## src/rtl/magia_tile_run_ctrl.sv

```systemverilog
// Run controller for one MAGIA tile: boot sequencing, passive AXI write sniffing
// for print/EOC decode, and run termination on EOC or timeout.
module magia_tile_run_ctrl #(
  parameter int unsigned ADDR_W         = 32,
  parameter int unsigned DATA_W         = 32,
  parameter int unsigned AW_FIFO_DEPTH  = 4,
  parameter int unsigned INIT_CYCLES    = 200,
  parameter int unsigned TIMEOUT_CYCLES = 0,
  parameter logic [ADDR_W-1:0] STDERR_ADDR = 32'hFFFF_0000,
  parameter logic [ADDR_W-1:0] STDOUT_ADDR = 32'hFFFF_0004,
  parameter logic [ADDR_W-1:0] EOC_ADDR    = 32'hCC03_0000
) (
  input  logic                clk_i,
  input  logic                rst_ni,
  input  logic                start_i,
  input  logic [31:0]         boot_addr_i,
  output logic [31:0]         boot_addr_o,
  output logic                fetch_enable_o,
  input  logic                aw_valid_i,
  input  logic                aw_ready_i,
  input  logic [ADDR_W-1:0]   aw_addr_i,
  input  logic                w_valid_i,
  input  logic                w_ready_i,
  input  logic                w_last_i,
  input  logic [DATA_W-1:0]   w_data_i,
  input  logic [DATA_W/8-1:0] w_strb_i,
  output logic                char_valid_o,
  output logic [7:0]          char_data_o,
  output logic                err_valid_o,
  output logic [31:0]         err_count_o,
  output logic                done_o,
  output logic [31:0]         exit_code_o,
  output logic                timeout_o,
  output logic                overflow_o,
  output logic                orphan_w_o
);

  localparam int unsigned STRB_W = DATA_W / 8;
  localparam int unsigned OFF_W  = $clog2(STRB_W);
  localparam int unsigned PTR_W  = $clog2(AW_FIFO_DEPTH);
  localparam logic [ADDR_W-1:0] ADDR_MASK = {ADDR_W{1'b1}} << OFF_W;
  localparam bit          TO_EN   = (TIMEOUT_CYCLES != 0);
  localparam logic [31:0] TO_LAST = TO_EN ? 32'(TIMEOUT_CYCLES - 1) : 32'd0;

  typedef enum logic [1:0] {S_IDLE, S_INIT, S_RUN, S_DONE} state_t;

  state_t      state_reg, state_next;
  logic [31:0] cnt_reg, cnt_next;

  logic [ADDR_W-1:0] fifo_mem [AW_FIFO_DEPTH];
  logic [PTR_W-1:0]  rd_ptr_reg, wr_ptr_reg;
  logic [PTR_W:0]    count_reg;
  logic              first_reg;

  logic [31:0] boot_addr_reg, err_count_reg, exit_code_reg;
  logic [7:0]  char_data_reg;
  logic        char_valid_reg, err_valid_reg, timeout_reg, overflow_reg, orphan_reg;

  logic fifo_empty, fifo_full, aw_hs, w_hs, bypass, w_paired, w_orphan;
  logic push_req, push, pop, drop;
  logic [ADDR_W-1:0] pair_addr, pair_addr_masked;
  logic dec_en, dec_stdout, dec_stderr, eoc_hit, timeout_hit;
  logic [7:0] char_sel;

  assign fifo_empty = (count_reg == '0);
  assign fifo_full  = (count_reg == (PTR_W+1)'(AW_FIFO_DEPTH));
  assign aw_hs      = aw_valid_i && aw_ready_i;
  assign w_hs       = w_valid_i && w_ready_i;
  assign bypass     = fifo_empty && aw_hs && w_hs;
  assign w_paired   = w_hs && (!fifo_empty || aw_hs);
  assign w_orphan   = w_hs && fifo_empty && !aw_hs;

  // A bypassed single-beat write is fully consumed; a bypassed burst start
  // still needs its address as the head for the remaining beats.
  assign pop      = w_paired && w_last_i && !fifo_empty;
  assign push_req = aw_hs && !(bypass && w_last_i);
  assign push     = push_req && (!fifo_full || pop);
  assign drop     = push_req && fifo_full && !pop;

  assign pair_addr        = fifo_empty ? aw_addr_i : fifo_mem[rd_ptr_reg];
  assign pair_addr_masked = pair_addr & ADDR_MASK;

  assign dec_en      = w_paired && first_reg && (state_reg == S_INIT || state_reg == S_RUN);
  assign dec_stdout  = dec_en && (pair_addr_masked == (STDOUT_ADDR & ADDR_MASK));
  assign dec_stderr  = dec_en && (pair_addr_masked == (STDERR_ADDR & ADDR_MASK));
  assign eoc_hit     = dec_en && (state_reg == S_RUN) &&
                       (pair_addr_masked == (EOC_ADDR & ADDR_MASK)) && (w_data_i[31:0] != 32'd0);
  assign timeout_hit = TO_EN && (state_reg == S_RUN) && (cnt_reg == TO_LAST);

  logic [7:0] data_bytes [STRB_W];
  for (genvar gi = 0; gi < STRB_W; gi++) begin : g_bytes
    assign data_bytes[gi] = w_data_i[8*gi +: 8];
  end

  // Walk from the top lane down so the lowest enabled lane wins.
  always_comb begin
    char_sel = 8'h00;
    for (int i = STRB_W - 1; i >= 0; i--) begin
      if (w_strb_i[i]) char_sel = data_bytes[i];
    end
  end

  always_comb begin
    state_next = state_reg;
    cnt_next   = cnt_reg;
    case (state_reg)
      S_IDLE: begin
        if (start_i) begin
          state_next = S_INIT;
          cnt_next   = 32'(INIT_CYCLES);
        end
      end
      S_INIT: begin
        if (cnt_reg == 32'd1) begin
          state_next = S_RUN;
          cnt_next   = 32'd0;
        end else begin
          cnt_next = cnt_reg - 32'd1;
        end
      end
      S_RUN: begin
        cnt_next = cnt_reg + 32'd1;
        if (eoc_hit || timeout_hit) state_next = S_DONE;
      end
      default: ;
    endcase
  end

  always_ff @(posedge clk_i) begin
    if (!rst_ni) begin
      state_reg <= S_IDLE;
      cnt_reg   <= 32'd0;
    end else begin
      state_reg <= state_next;
      cnt_reg   <= cnt_next;
    end
  end

  always_ff @(posedge clk_i) begin
    if (push) fifo_mem[wr_ptr_reg] <= aw_addr_i;
  end

  always_ff @(posedge clk_i) begin
    if (!rst_ni) begin
      rd_ptr_reg <= '0;
      wr_ptr_reg <= '0;
      count_reg  <= '0;
      first_reg  <= 1'b1;
    end else begin
      if (push) wr_ptr_reg <= wr_ptr_reg + 1'b1;
      if (pop)  rd_ptr_reg <= rd_ptr_reg + 1'b1;
      case ({push, pop})
        2'b10:   count_reg <= count_reg + 1'b1;
        2'b01:   count_reg <= count_reg - 1'b1;
        default: ;
      endcase
      if (w_paired) first_reg <= w_last_i;
    end
  end

  always_ff @(posedge clk_i) begin
    if (!rst_ni) begin
      boot_addr_reg  <= 32'd0;
      char_valid_reg <= 1'b0;
      char_data_reg  <= 8'h00;
      err_valid_reg  <= 1'b0;
      err_count_reg  <= 32'd0;
      exit_code_reg  <= 32'd0;
      timeout_reg    <= 1'b0;
      overflow_reg   <= 1'b0;
      orphan_reg     <= 1'b0;
    end else begin
      if (state_reg == S_IDLE && start_i) boot_addr_reg <= boot_addr_i;
      char_valid_reg <= dec_stdout && (|w_strb_i);
      if (dec_stdout && (|w_strb_i)) char_data_reg <= char_sel;
      err_valid_reg <= dec_stderr;
      if (dec_stderr) err_count_reg <= w_data_i[31:0];
      if (eoc_hit) begin
        exit_code_reg <= w_data_i[31:0];
      end else if (timeout_hit) begin
        exit_code_reg <= 32'hFFFF_FFFF;
        timeout_reg   <= 1'b1;
      end
      if (drop)     overflow_reg <= 1'b1;
      if (w_orphan) orphan_reg   <= 1'b1;
    end
  end

  assign boot_addr_o    = boot_addr_reg;
  assign fetch_enable_o = (state_reg == S_RUN);
  assign done_o         = (state_reg == S_DONE);
  assign char_valid_o   = char_valid_reg;
  assign char_data_o    = char_data_reg;
  assign err_valid_o    = err_valid_reg;
  assign err_count_o    = err_count_reg;
  assign exit_code_o    = exit_code_reg;
  assign timeout_o      = timeout_reg;
  assign overflow_o     = overflow_reg;
  assign orphan_w_o     = orphan_reg;

endmodule

```

## config.mk

```make
export PLATFORM = ihp-sg13g2
export DESIGN_NAME = magia_tile_run_ctrl
export DESIGN_NICKNAME = d
export VERILOG_FILES = /design/src/rtl/magia_tile_run_ctrl.sv
export SDC_FILE = /design/constraint.sdc
export NUM_CORES = 1
export LEC_CHECK = 0
export ABC_AREA = 1
export BUFFER_PORTS_ARGS = -buffer_cell sg13g2_buf_2
export CELL_PAD_IN_SITES_DETAIL_PLACEMENT = 1
export CELL_PAD_IN_SITES_GLOBAL_PLACEMENT = 2
export CORE_MARGIN = 20
export CORE_UTILIZATION = 37
export DETAILED_ROUTE_END_ITERATION = 16
export PLACE_DENSITY = 0.78
export SYNTH_ARGS = -nofsm -noshare
export SYNTH_HDL_FRONTEND = slang
export SYNTH_SLANG_ARGS = --single-unit
```

## constraint.sdc

```tcl
create_clock -name clk_i -period 2.6 [get_ports clk_i]
set_input_delay 0.39 -clock clk_i [delete_from_list [all_inputs] [get_ports clk_i]]
set_output_delay 0.39 -clock clk_i [all_outputs]
set_load 0.05 [all_outputs]
```

[Yosys cells after proc, flatten, opt, wreduce, memory -nomap -nowiden]
Memory sizes are Yosys's and may differ from the RTL's. A register that Yosys moved wholly into a read port is not among the register bits.
Index checks and enable logic that the tools add are counted.
Storage, ports and cells
  register bits: 150
  latch bits: 0
  memory bits (writable): 128
  ROM bits: 0
  bits of input ports: 108
  output and inout port bits: 111
  logic and storage cells: 91
  memories kept: 1
Cells by class
  add/sub/neg operators: 6
  $mul: 0
  div/mod/pow operators: 0
  $lt $le $gt $ge: 0
  equal/unequal tests: 13
  shift operators: 0
  mux-type cells: 18
  bitwise logic cells: 0
  reduce and logical (&&, ||, !) cells: 39
Memory list
  fifo_mem: words 4, bits a word 32, rd ports 1, clocked after Yosys merged registers in 1, write ports 1, line 50  | logic [ADDR_W-1:0] fifo_mem [AW_FIFO_DEPTH];
Operators by type and width (count)
  32-bit 2-to-1 mux: 4
  32-bit case mux with 3 select lines: 1
  30-bit equality test, second input constant: 3
  32-bit by 1-bit adder with 32-bit output, second input constant: 1
  32-bit by 1-bit equality test with 1-bit output, second input constant: 1
  8-bit 2-to-1 mux: 4
  32-bit nonzero test: 1
  32-bit by 1-bit subtractor with 32-bit output, second input constant: 1
  1-bit logical AND: 23
  2-bit 2-to-1 mux: 5
  2-bit equality test, second input constant: 3
  2-bit case mux with 3 select lines: 1
  3-bit case mux with 2 select lines: 1
  1-bit logical NOT: 5
  2-bit by 1-bit adder with 2-bit output, second input constant: 2
  2-bit by 1-bit equality test with 1-bit output, second input constant: 2
  2-bit by 1-bit inequality test with 1-bit output, second input constant: 2
  4-bit AND reduction: 1
  4-bit OR reduction: 1
  3-bit by 1-bit adder with 3-bit output, second input constant: 1
  3-bit equality test, second input constant: 1
  3-bit logical NOT: 1
  1-bit logical OR: 3
  3-bit nonzero test: 1
  6 further kinds: 7

[Longest topological paths before layout]
Gate-level depths: netlist of the first run.
  depth in word-level cells: 11
  mapped depth: 25
  depth with buffers taken out: 24

[Least setup slack after synthesis of the first run]
Ideal clock, no wire load.
  path type: register to register
  start point: reg cnt_reg[0]
  end point: reg cnt_reg[31]
  library setup time: 0.122 ns
  arrival: 2.257 ns
  required time: 2.478 ns
  path slack: 0.221 ns
  cell stages (with the launch flop): 16
  buffers on the path: 1
  period minus slack after synthesis: 2.379 ns
  cells stage by stage: dfrbpq_1 buf_8 nand3_1 nor3_2 nand4_1 nor3_2 nand4_1 nor3_2 nand4_1 nor3_2 nand4_1 nor3_2 nand3_1 nand2b_2 nand3_1 a21oi_2
Between the ends
  word-level cells in the longest chain between the ends: 3
  elaborated cells between the ends (all ways): 5
  those cells by class: 2 x add/sub; 1 x eq/ne; 2 x mux
RTL lines
  from (decl): line 48  | logic [31:0] cnt_reg, cnt_next;
  from (signal assigned): line 135  | cnt_reg <= cnt_next;
  32-bit by 1-bit subtractor with 32-bit output / 32-bit by 1-bit equality test with 1-bit output (equally long branches): line 118, 114
  32-bit 2-to-1 mux: line 114  | if (cnt_reg == 32'd1) begin
  32-bit case mux with 3 select lines *: line 106  | case (state_reg)
Mark *: on every way between the ends. The rest lies on a longest branch, timed or not.
A chain may end at the register's enable or synchronous reset.

[Final worst setup path of the first run]
Ends and elaborated chain as after synthesis.

==> flow_summary.json, run 1 <==
{
  "routedWlPerCell_um": 25.7,
  "clock_path_buffers": 3,
  "clock_skew_ps": 8.28,
  "cp.arrival_ps": 2670,
  "p_leak_nw": 2000,
  "ios": 219,
  "syn_to_final_growth_pct": 27.1,
  "die_area_um2": 86700,
  "drtAntennaViolNets": 0,
  "fmax_mhz": 403,
  "synth.cell_area_um2": 24000,
  "tightestPinTransition_ps": 382,
  "yosys_warnings": 1,
  "finish.utilization_pct": 48.1,
  "status": "completed",
  "antenna_found_initial": 0,
  "grt_pass1_wl_um": 84700,
  "final_cell_mix": "o21ai_1, tiehi, dfrbpq_1",
  "slew_headroom_pct": 84.8,
  "antenna_cells": 0,
  "min_path_type": "input pin to flop",
  "start_util_pct": 37.8,
  "drv_fanout": 0,
  "clock-sinks": 272,
  "ctsRootBufferMaster": "buf_8",
  "cts_buffers": 43,
  "dieWidth_um": 294,
  "grt_use_total_pct": 8.26,
  "first_iter_violations": 432,
  "h-tree-depth": 3,
  "dr_wl_metal3_um": 25900,
  "postLayoutCellArea_um2": 30500,
  "gp_congestion": 0.560,
  "final_net_count": 2265,
  "largest_register_ffs": 120,
  "worstSetupEndpointType": "flop",
  "period_minus_slack_ps": 2480,
  "die_y_um": 294,
  "finalSetupViolations": 0,
  "power_w": 0.0129,
  "final_common_cell": "o21ai_1",
  "worst_hold_slack_ps": 243,
  "taps": 0,
  "synthXorXnorAreaFrac_pct": 1.09,
  "crit_fanout": 5,
  "core_um2": 63300,
  "firstDrtPassIters": 5,
  "portBuffers": 215,
  "grt.overflow.total": 0,
  "grt_pass1_vias": 12700,
  "synth.yosys.seq_area_share_pct": 55.6,
  "dr_total_vias": 11700,
  "dpl_cell_area_um2": 28300,
  "ctsHoldBuffers": 0,
  "drive_above_1_share_pct": 13.8,
  "vias_per_cell": 5.40,
  "synth_compound_area_share_pct": 20.0,
  "vdd_ir_drop_max_uv": 5700,
  "clock_latency_ps": 310,
  "grt_max_degree": 9,
  "crit_type": "flop to flop",
  "tns_ps": 0,
  "highest_layer": "Metal4",
  "drc": 0,
  "yosysUniqueCellTypes": 32,
  "num_rows": 66,
  "wl_metal2_um": 29100,
  "hpwlAfterDp_um": 43900,
  "fin_crit_sh_pct": 95.4,
  "synth_comb_area_leader": "compound AO/OA/AOI/OAI gates",
  "wl_um": 55500,
  "worstSetupStartpointType": "flop",
  "worst_ep_required_time_ps": 2790,
  "synth_mux_area_share_pct": 0.0757,
  "cts_tree": "built",
  "syn_inst": 1561,
  "post_synth.cell_area_avg_um2": 15.3,
  "rsz0062_at_grt": "true",
  "power_density_nw_per_um2": 422,
  "largest-register": "fifo_mem",
  "synthSimpleGateAreaFrac_pct": 15.2,
  "cts.clk_slew.worst_paths_ps": 30,
  "maxCapViolations": 0,
  "yosys_most_used_dff": "dfrbpq_1",
  "finalHoldViolations": 0,
  "ys_seq_elements": 272,
  "slew_violations": 0,
  "metal4WireLength_um": 482
}
[path summary, 6_finish.rpt]
kind / start / endpoint / slack, ps / cells past startpoint
worst max-delay path: cnt_reg[0] / cnt_reg[31] / 120 / 16
worst min-delay path: boot_addr_i[14] / boot_addr_o[14] / 240 / 3
worst max register to register: cnt_reg[0] / cnt_reg[31] / 120 / 16
worst min register to register: err_count_o[31] / err_count_o[31] / 280 / 2
[cell type report]
type                            instances  area [um^2]
Timing Repair Buffer                  379         3220
Inverter                              215         1170
Multi-Input combinational cell        973         8730
Clock buffer                           49         2030
Sequential cell                       272        13300
Tie cell                              273         1980
Fill cell                            4498        32900
[synthesized netlist by cell type (3+ instances only)]
cell	instances	area share [%]
nand3b_1	4	0.21
nor4_1	21	0.95
nand3_1	42	1.6
nor3_1	19	0.72
a21o_1	4	0.21
a221oi_1	17	1.0
nor2_1	76	2.3
and2_1	3	0.11
nand2b_1	3	0.11
inv_1	215	4.9
nor2b_1	9	0.34
dfrbpq_1	272	56
nor3_2	5	0.34
nand4_1	32	1.5
a22oi_1	18	0.82
a21oi_1	182	6.9
buf_1	97	2.9
nand2_1	224	6.8
o21ai_1	289	11
xnor2_1	17	1.0
[per-stage QoR]
stage	instances	setup slack, ps
2_1_floorplan	1832	221
3_3_place_gp	2105	148
3_5_place_dp	2105	128
4_1_cts	2154	117
5_1_grt	2161	-106
6_report	2161	120
[power breakdown]
group	switching (W)	total (W)	internal, W
logic	0.00148	0.00222	0.000734
registers	0.000290	0.00686	0.00657
clock network	0.00130	0.00378	0.00248
[worst max-delay path, stage by stage (launching register included)]
cell	delay, ps
dfrbpq_2	190
buf_8	70
nand3_1	120
nor3_2	140
nand4_1	180
nor3_2	140
nand4_1	160
nor3_2	180
nand4_1	200
nor3_2	140
nand4_1	130
buf_2	110
nor3_2	200
nand3_1	180
nand2b_2	50
nand3_1	90
a21oi_2	70
[per-layer routing]
layer,up-vias,GRT usage [%]
Metal1,6359,-
Metal5,-,0
Metal3,69,14.1
Metal2,5251,19.4
Metal4,0,0.0248
[cells by family (layout without fill, tap and decap cells)]
| group | Yosys count | count (layout) |
|---|---|---|
| AO/OA/AOI/OAI | 511 | 511 |
| AND/OR/NAND/NOR | 443 | 443 |
| buffers and inverters | 314 | 643 |
| flip-flops | 272 | 272 |
| XOR/XNOR | 18 | 18 |
| other | 2 | 273 |
| multiplexers | 1 | 1 |
[timing repair]
action,in CTS,in global routing
setup endpoints to repair,0,22
setup buffers,0,7
gates resized for setup,0,12
No activity file was read; power rests on OpenSTA's default activity.
==> run 2, diff against run 1 <==
--- a/config.mk
+++ b/config.mk
@@ -9,7 +9,7 @@
 export BUFFER_PORTS_ARGS = -buffer_cell sg13g2_buf_2
 export CELL_PAD_IN_SITES_DETAIL_PLACEMENT = 1
 export CELL_PAD_IN_SITES_GLOBAL_PLACEMENT = 2
-export CORE_MARGIN = 20
+export CORE_MARGIN = 30
 export CORE_UTILIZATION = 37
 export DETAILED_ROUTE_END_ITERATION = 16
 export PLACE_DENSITY = 0.78
==> run 2 against run 1 <==
  * Final cell count grew 0.28%
  * Clock power is essentially flat
  * Critical path depth grew 2
  * Via count grew 1.4%
  * Wire length grew 4.2%
  * Count of clock-buffer cells in the layout is the same
  * Power is essentially flat
  * Critical endpoint is now cnt_reg[30]
  * Highest routed layer is now Metal5
==> flow_summary.json, run 2 (same netlist as run 1, synthesis figures left out) <==
{
  "worst_hold_slack_ps": 244,
  "routedWlPerCell_um": 26.7,
  "slew_violations": 0,
  "status": "completed",
  "largest_register_ffs": 120,
  "die_y_um": 314,
  "dieWidth_um": 314,
  "grt_pass1_vias": 12800,
  "worstSetupStartpointType": "flop",
  "worstSetupEndpointType": "flop",
  "cts_tree": "built",
  "cts_buffers": 43,
  "holdPathStages": 3,
  "cpMaxStageDelayCell": "dfrbpq_2",
  "clock-sinks": 272,
  "drc": 0,
  "ctsHoldBuffers": 0,
  "path_depth": 18,
  "taps": 0,
  "multi_input_area_um2": 8730,
  "drtAntennaViolNets": 0,
  "ff_latch_area_um2": 13300,
  "cp.arrival_ps": 2570,
  "vias_per_cell": 5.46,
  "core_um2": 64300,
  "drv_fanout": 0,
  "hp-start": "boot_addr_i[20]",
  "portBuffers": 215,
  "final_net_count": 2271,
  "crit_type": "flop to flop",
  "h-tree-depth": 3,
  "cts.clk_slew.worst_paths_ps": 30,
  "finalSetupViolations": 0,
  "finalHoldViolations": 0,
  "ctsRootBufferMaster": "buf_8",
  "rr_startpoint": "cnt_reg[1]",
  "fin_crit_sh_pct": 91.8,
  "slowest_delay_ps": 210,
  "n_fill_cell": 4527,
  "antenna_found_initial": 0,
  "drive_above_1_share_pct": 13.9,
  "worst_slack_ps": 214,
  "grt_use_total_pct": 7.56,
  "crit_start": "cnt_reg[1]",
  "gp_congestion": 0.567,
  "worstPathCellList": "nand3_1 -> buf_4 -> nor3_2 -> nand4_1 -> nor3_2 -> nand4_1 -> nor3_2 -> nand4_1 -> nor3_2 -> nand4_1 -> buf_2 -> buf_1 -> nor2_1 -> nand2_2 -> nor2b_2 -> nand2b_1 -> nand3_1 -> a21oi_1",
  "syn_to_final_growth_pct": 27.5,
  "crit_fanout": 4,
  "vdd_ir_drop_max_uv": 6000,
  "cp_num_buf_inv": 3,
  "grt_pass1_wl_um": 88400,
  "grt.overflow.total": 0,
  "dr_total_vias": 11800,
  "worst_ep_required_time_ps": 2780,
  "tightestPinTransition_ps": 473,
  "hpwlAfterDp_um": 46300,
  "reg2regPathDepth": 18,
  "period_minus_slack_ps": 2390,
  "num_rows": 67,
  "min_path_type": "input pin to flop",
  "first_iter_violations": 429,
  "p_leak_nw": 2070,
  "ios": 219,
  "antenna_cells": 0,
  "clock_latency_ps": 310,
  "rsz0062_at_grt": "true",
  "power_density_nw_per_um2": 421,
  "final_cell_mix": "o21ai_1, tiehi, dfrbpq_1",
  "clock_path_buffers": 3,
  "fmax_mhz": 419,
  "grt_max_degree": 9,
  "start_util_pct": 37.2,
  "wl_um": 57800,
  "clock_skew_ps": 11.0,
  "firstDrtPassIters": 4,
  "slew_headroom_pct": 81.1,
  "die_area_um2": 98900,
  "critPathTopFamily": "simple AND/OR/NAND/NOR gates",
  "power_w": 0.0129,
  "final_common_cell": "o21ai_1",
  "dpl_worst_slack_ps": 93.1,
  "largest-register": "fifo_mem",
  "maxCapViolations": 0
}
run 2: worst register-to-register path, stage delays in order, from the launching register on:
cell and delay, ps:
dfrbpq_2 210, nand3_1 100, buf_4 100, nor3_2 90
nand4_1 170, nor3_2 110, nand4_1 170, nor3_2 120
nand4_1 200, nor3_2 180, nand4_1 140, buf_2 110
buf_1 70, nor2_1 100, nand2_2 100, nor2b_2 70
nand2b_1 80, nand3_1 70, a21oi_1 80
run 2: what timing repair did:
| action | CTS | global route |
|---|---|---|
| setup buffers | 0 | 13 |
| endpoints found under the setup margin | 0 | 8 |
| gates resized for setup | 0 | 10 |
run 2: path summary, 6_finish.rpt:
path	end	slack (ps)
max	cnt_reg[30]	210
min	boot_addr_o[20]	240
max reg2reg	cnt_reg[30]	210
min reg2reg	err_count_o[17]	280
run 2: cell type report:
class	count	area share [%]
inverter	215	3.83
tie	273	6.49
multi-input combinational	973	28.6
timing repair buffer	385	10.8
sequential	272	43.7
clock buffer	49	6.64
run 2: power by group:
part / total (W) / switching [W] / internal [W]
Sequential: 0.00686 / 0.000288 / 0.00657
Clock: 0.00377 / 0.00128 / 0.00248
Combinational: 0.00223 / 0.00150 / 0.000730
Total: 0.0129 / 0.00307 / 0.00978
run 2: through the flow:
step                cells  cell area [um^2]  setup TNS, ps  util [%]
global route         2167             30500           -147      47.5
finish               2167             30500              0      47.5
detailed placement   2105             28400              0      44.1
global placement     2105             28400              0      44.1
CTS                  2154             30400              0      47.3
floorplan            1832             25900              0         -
run 2: metal layers:
metal   up-vias  routed length (um)  GRT usage, %
Metal5        -                  27             0
Metal4        4                 678        0.0734
Metal3       73               27400          12.9
Metal2     5395               29800          17.7
Metal1     6365                   -             -
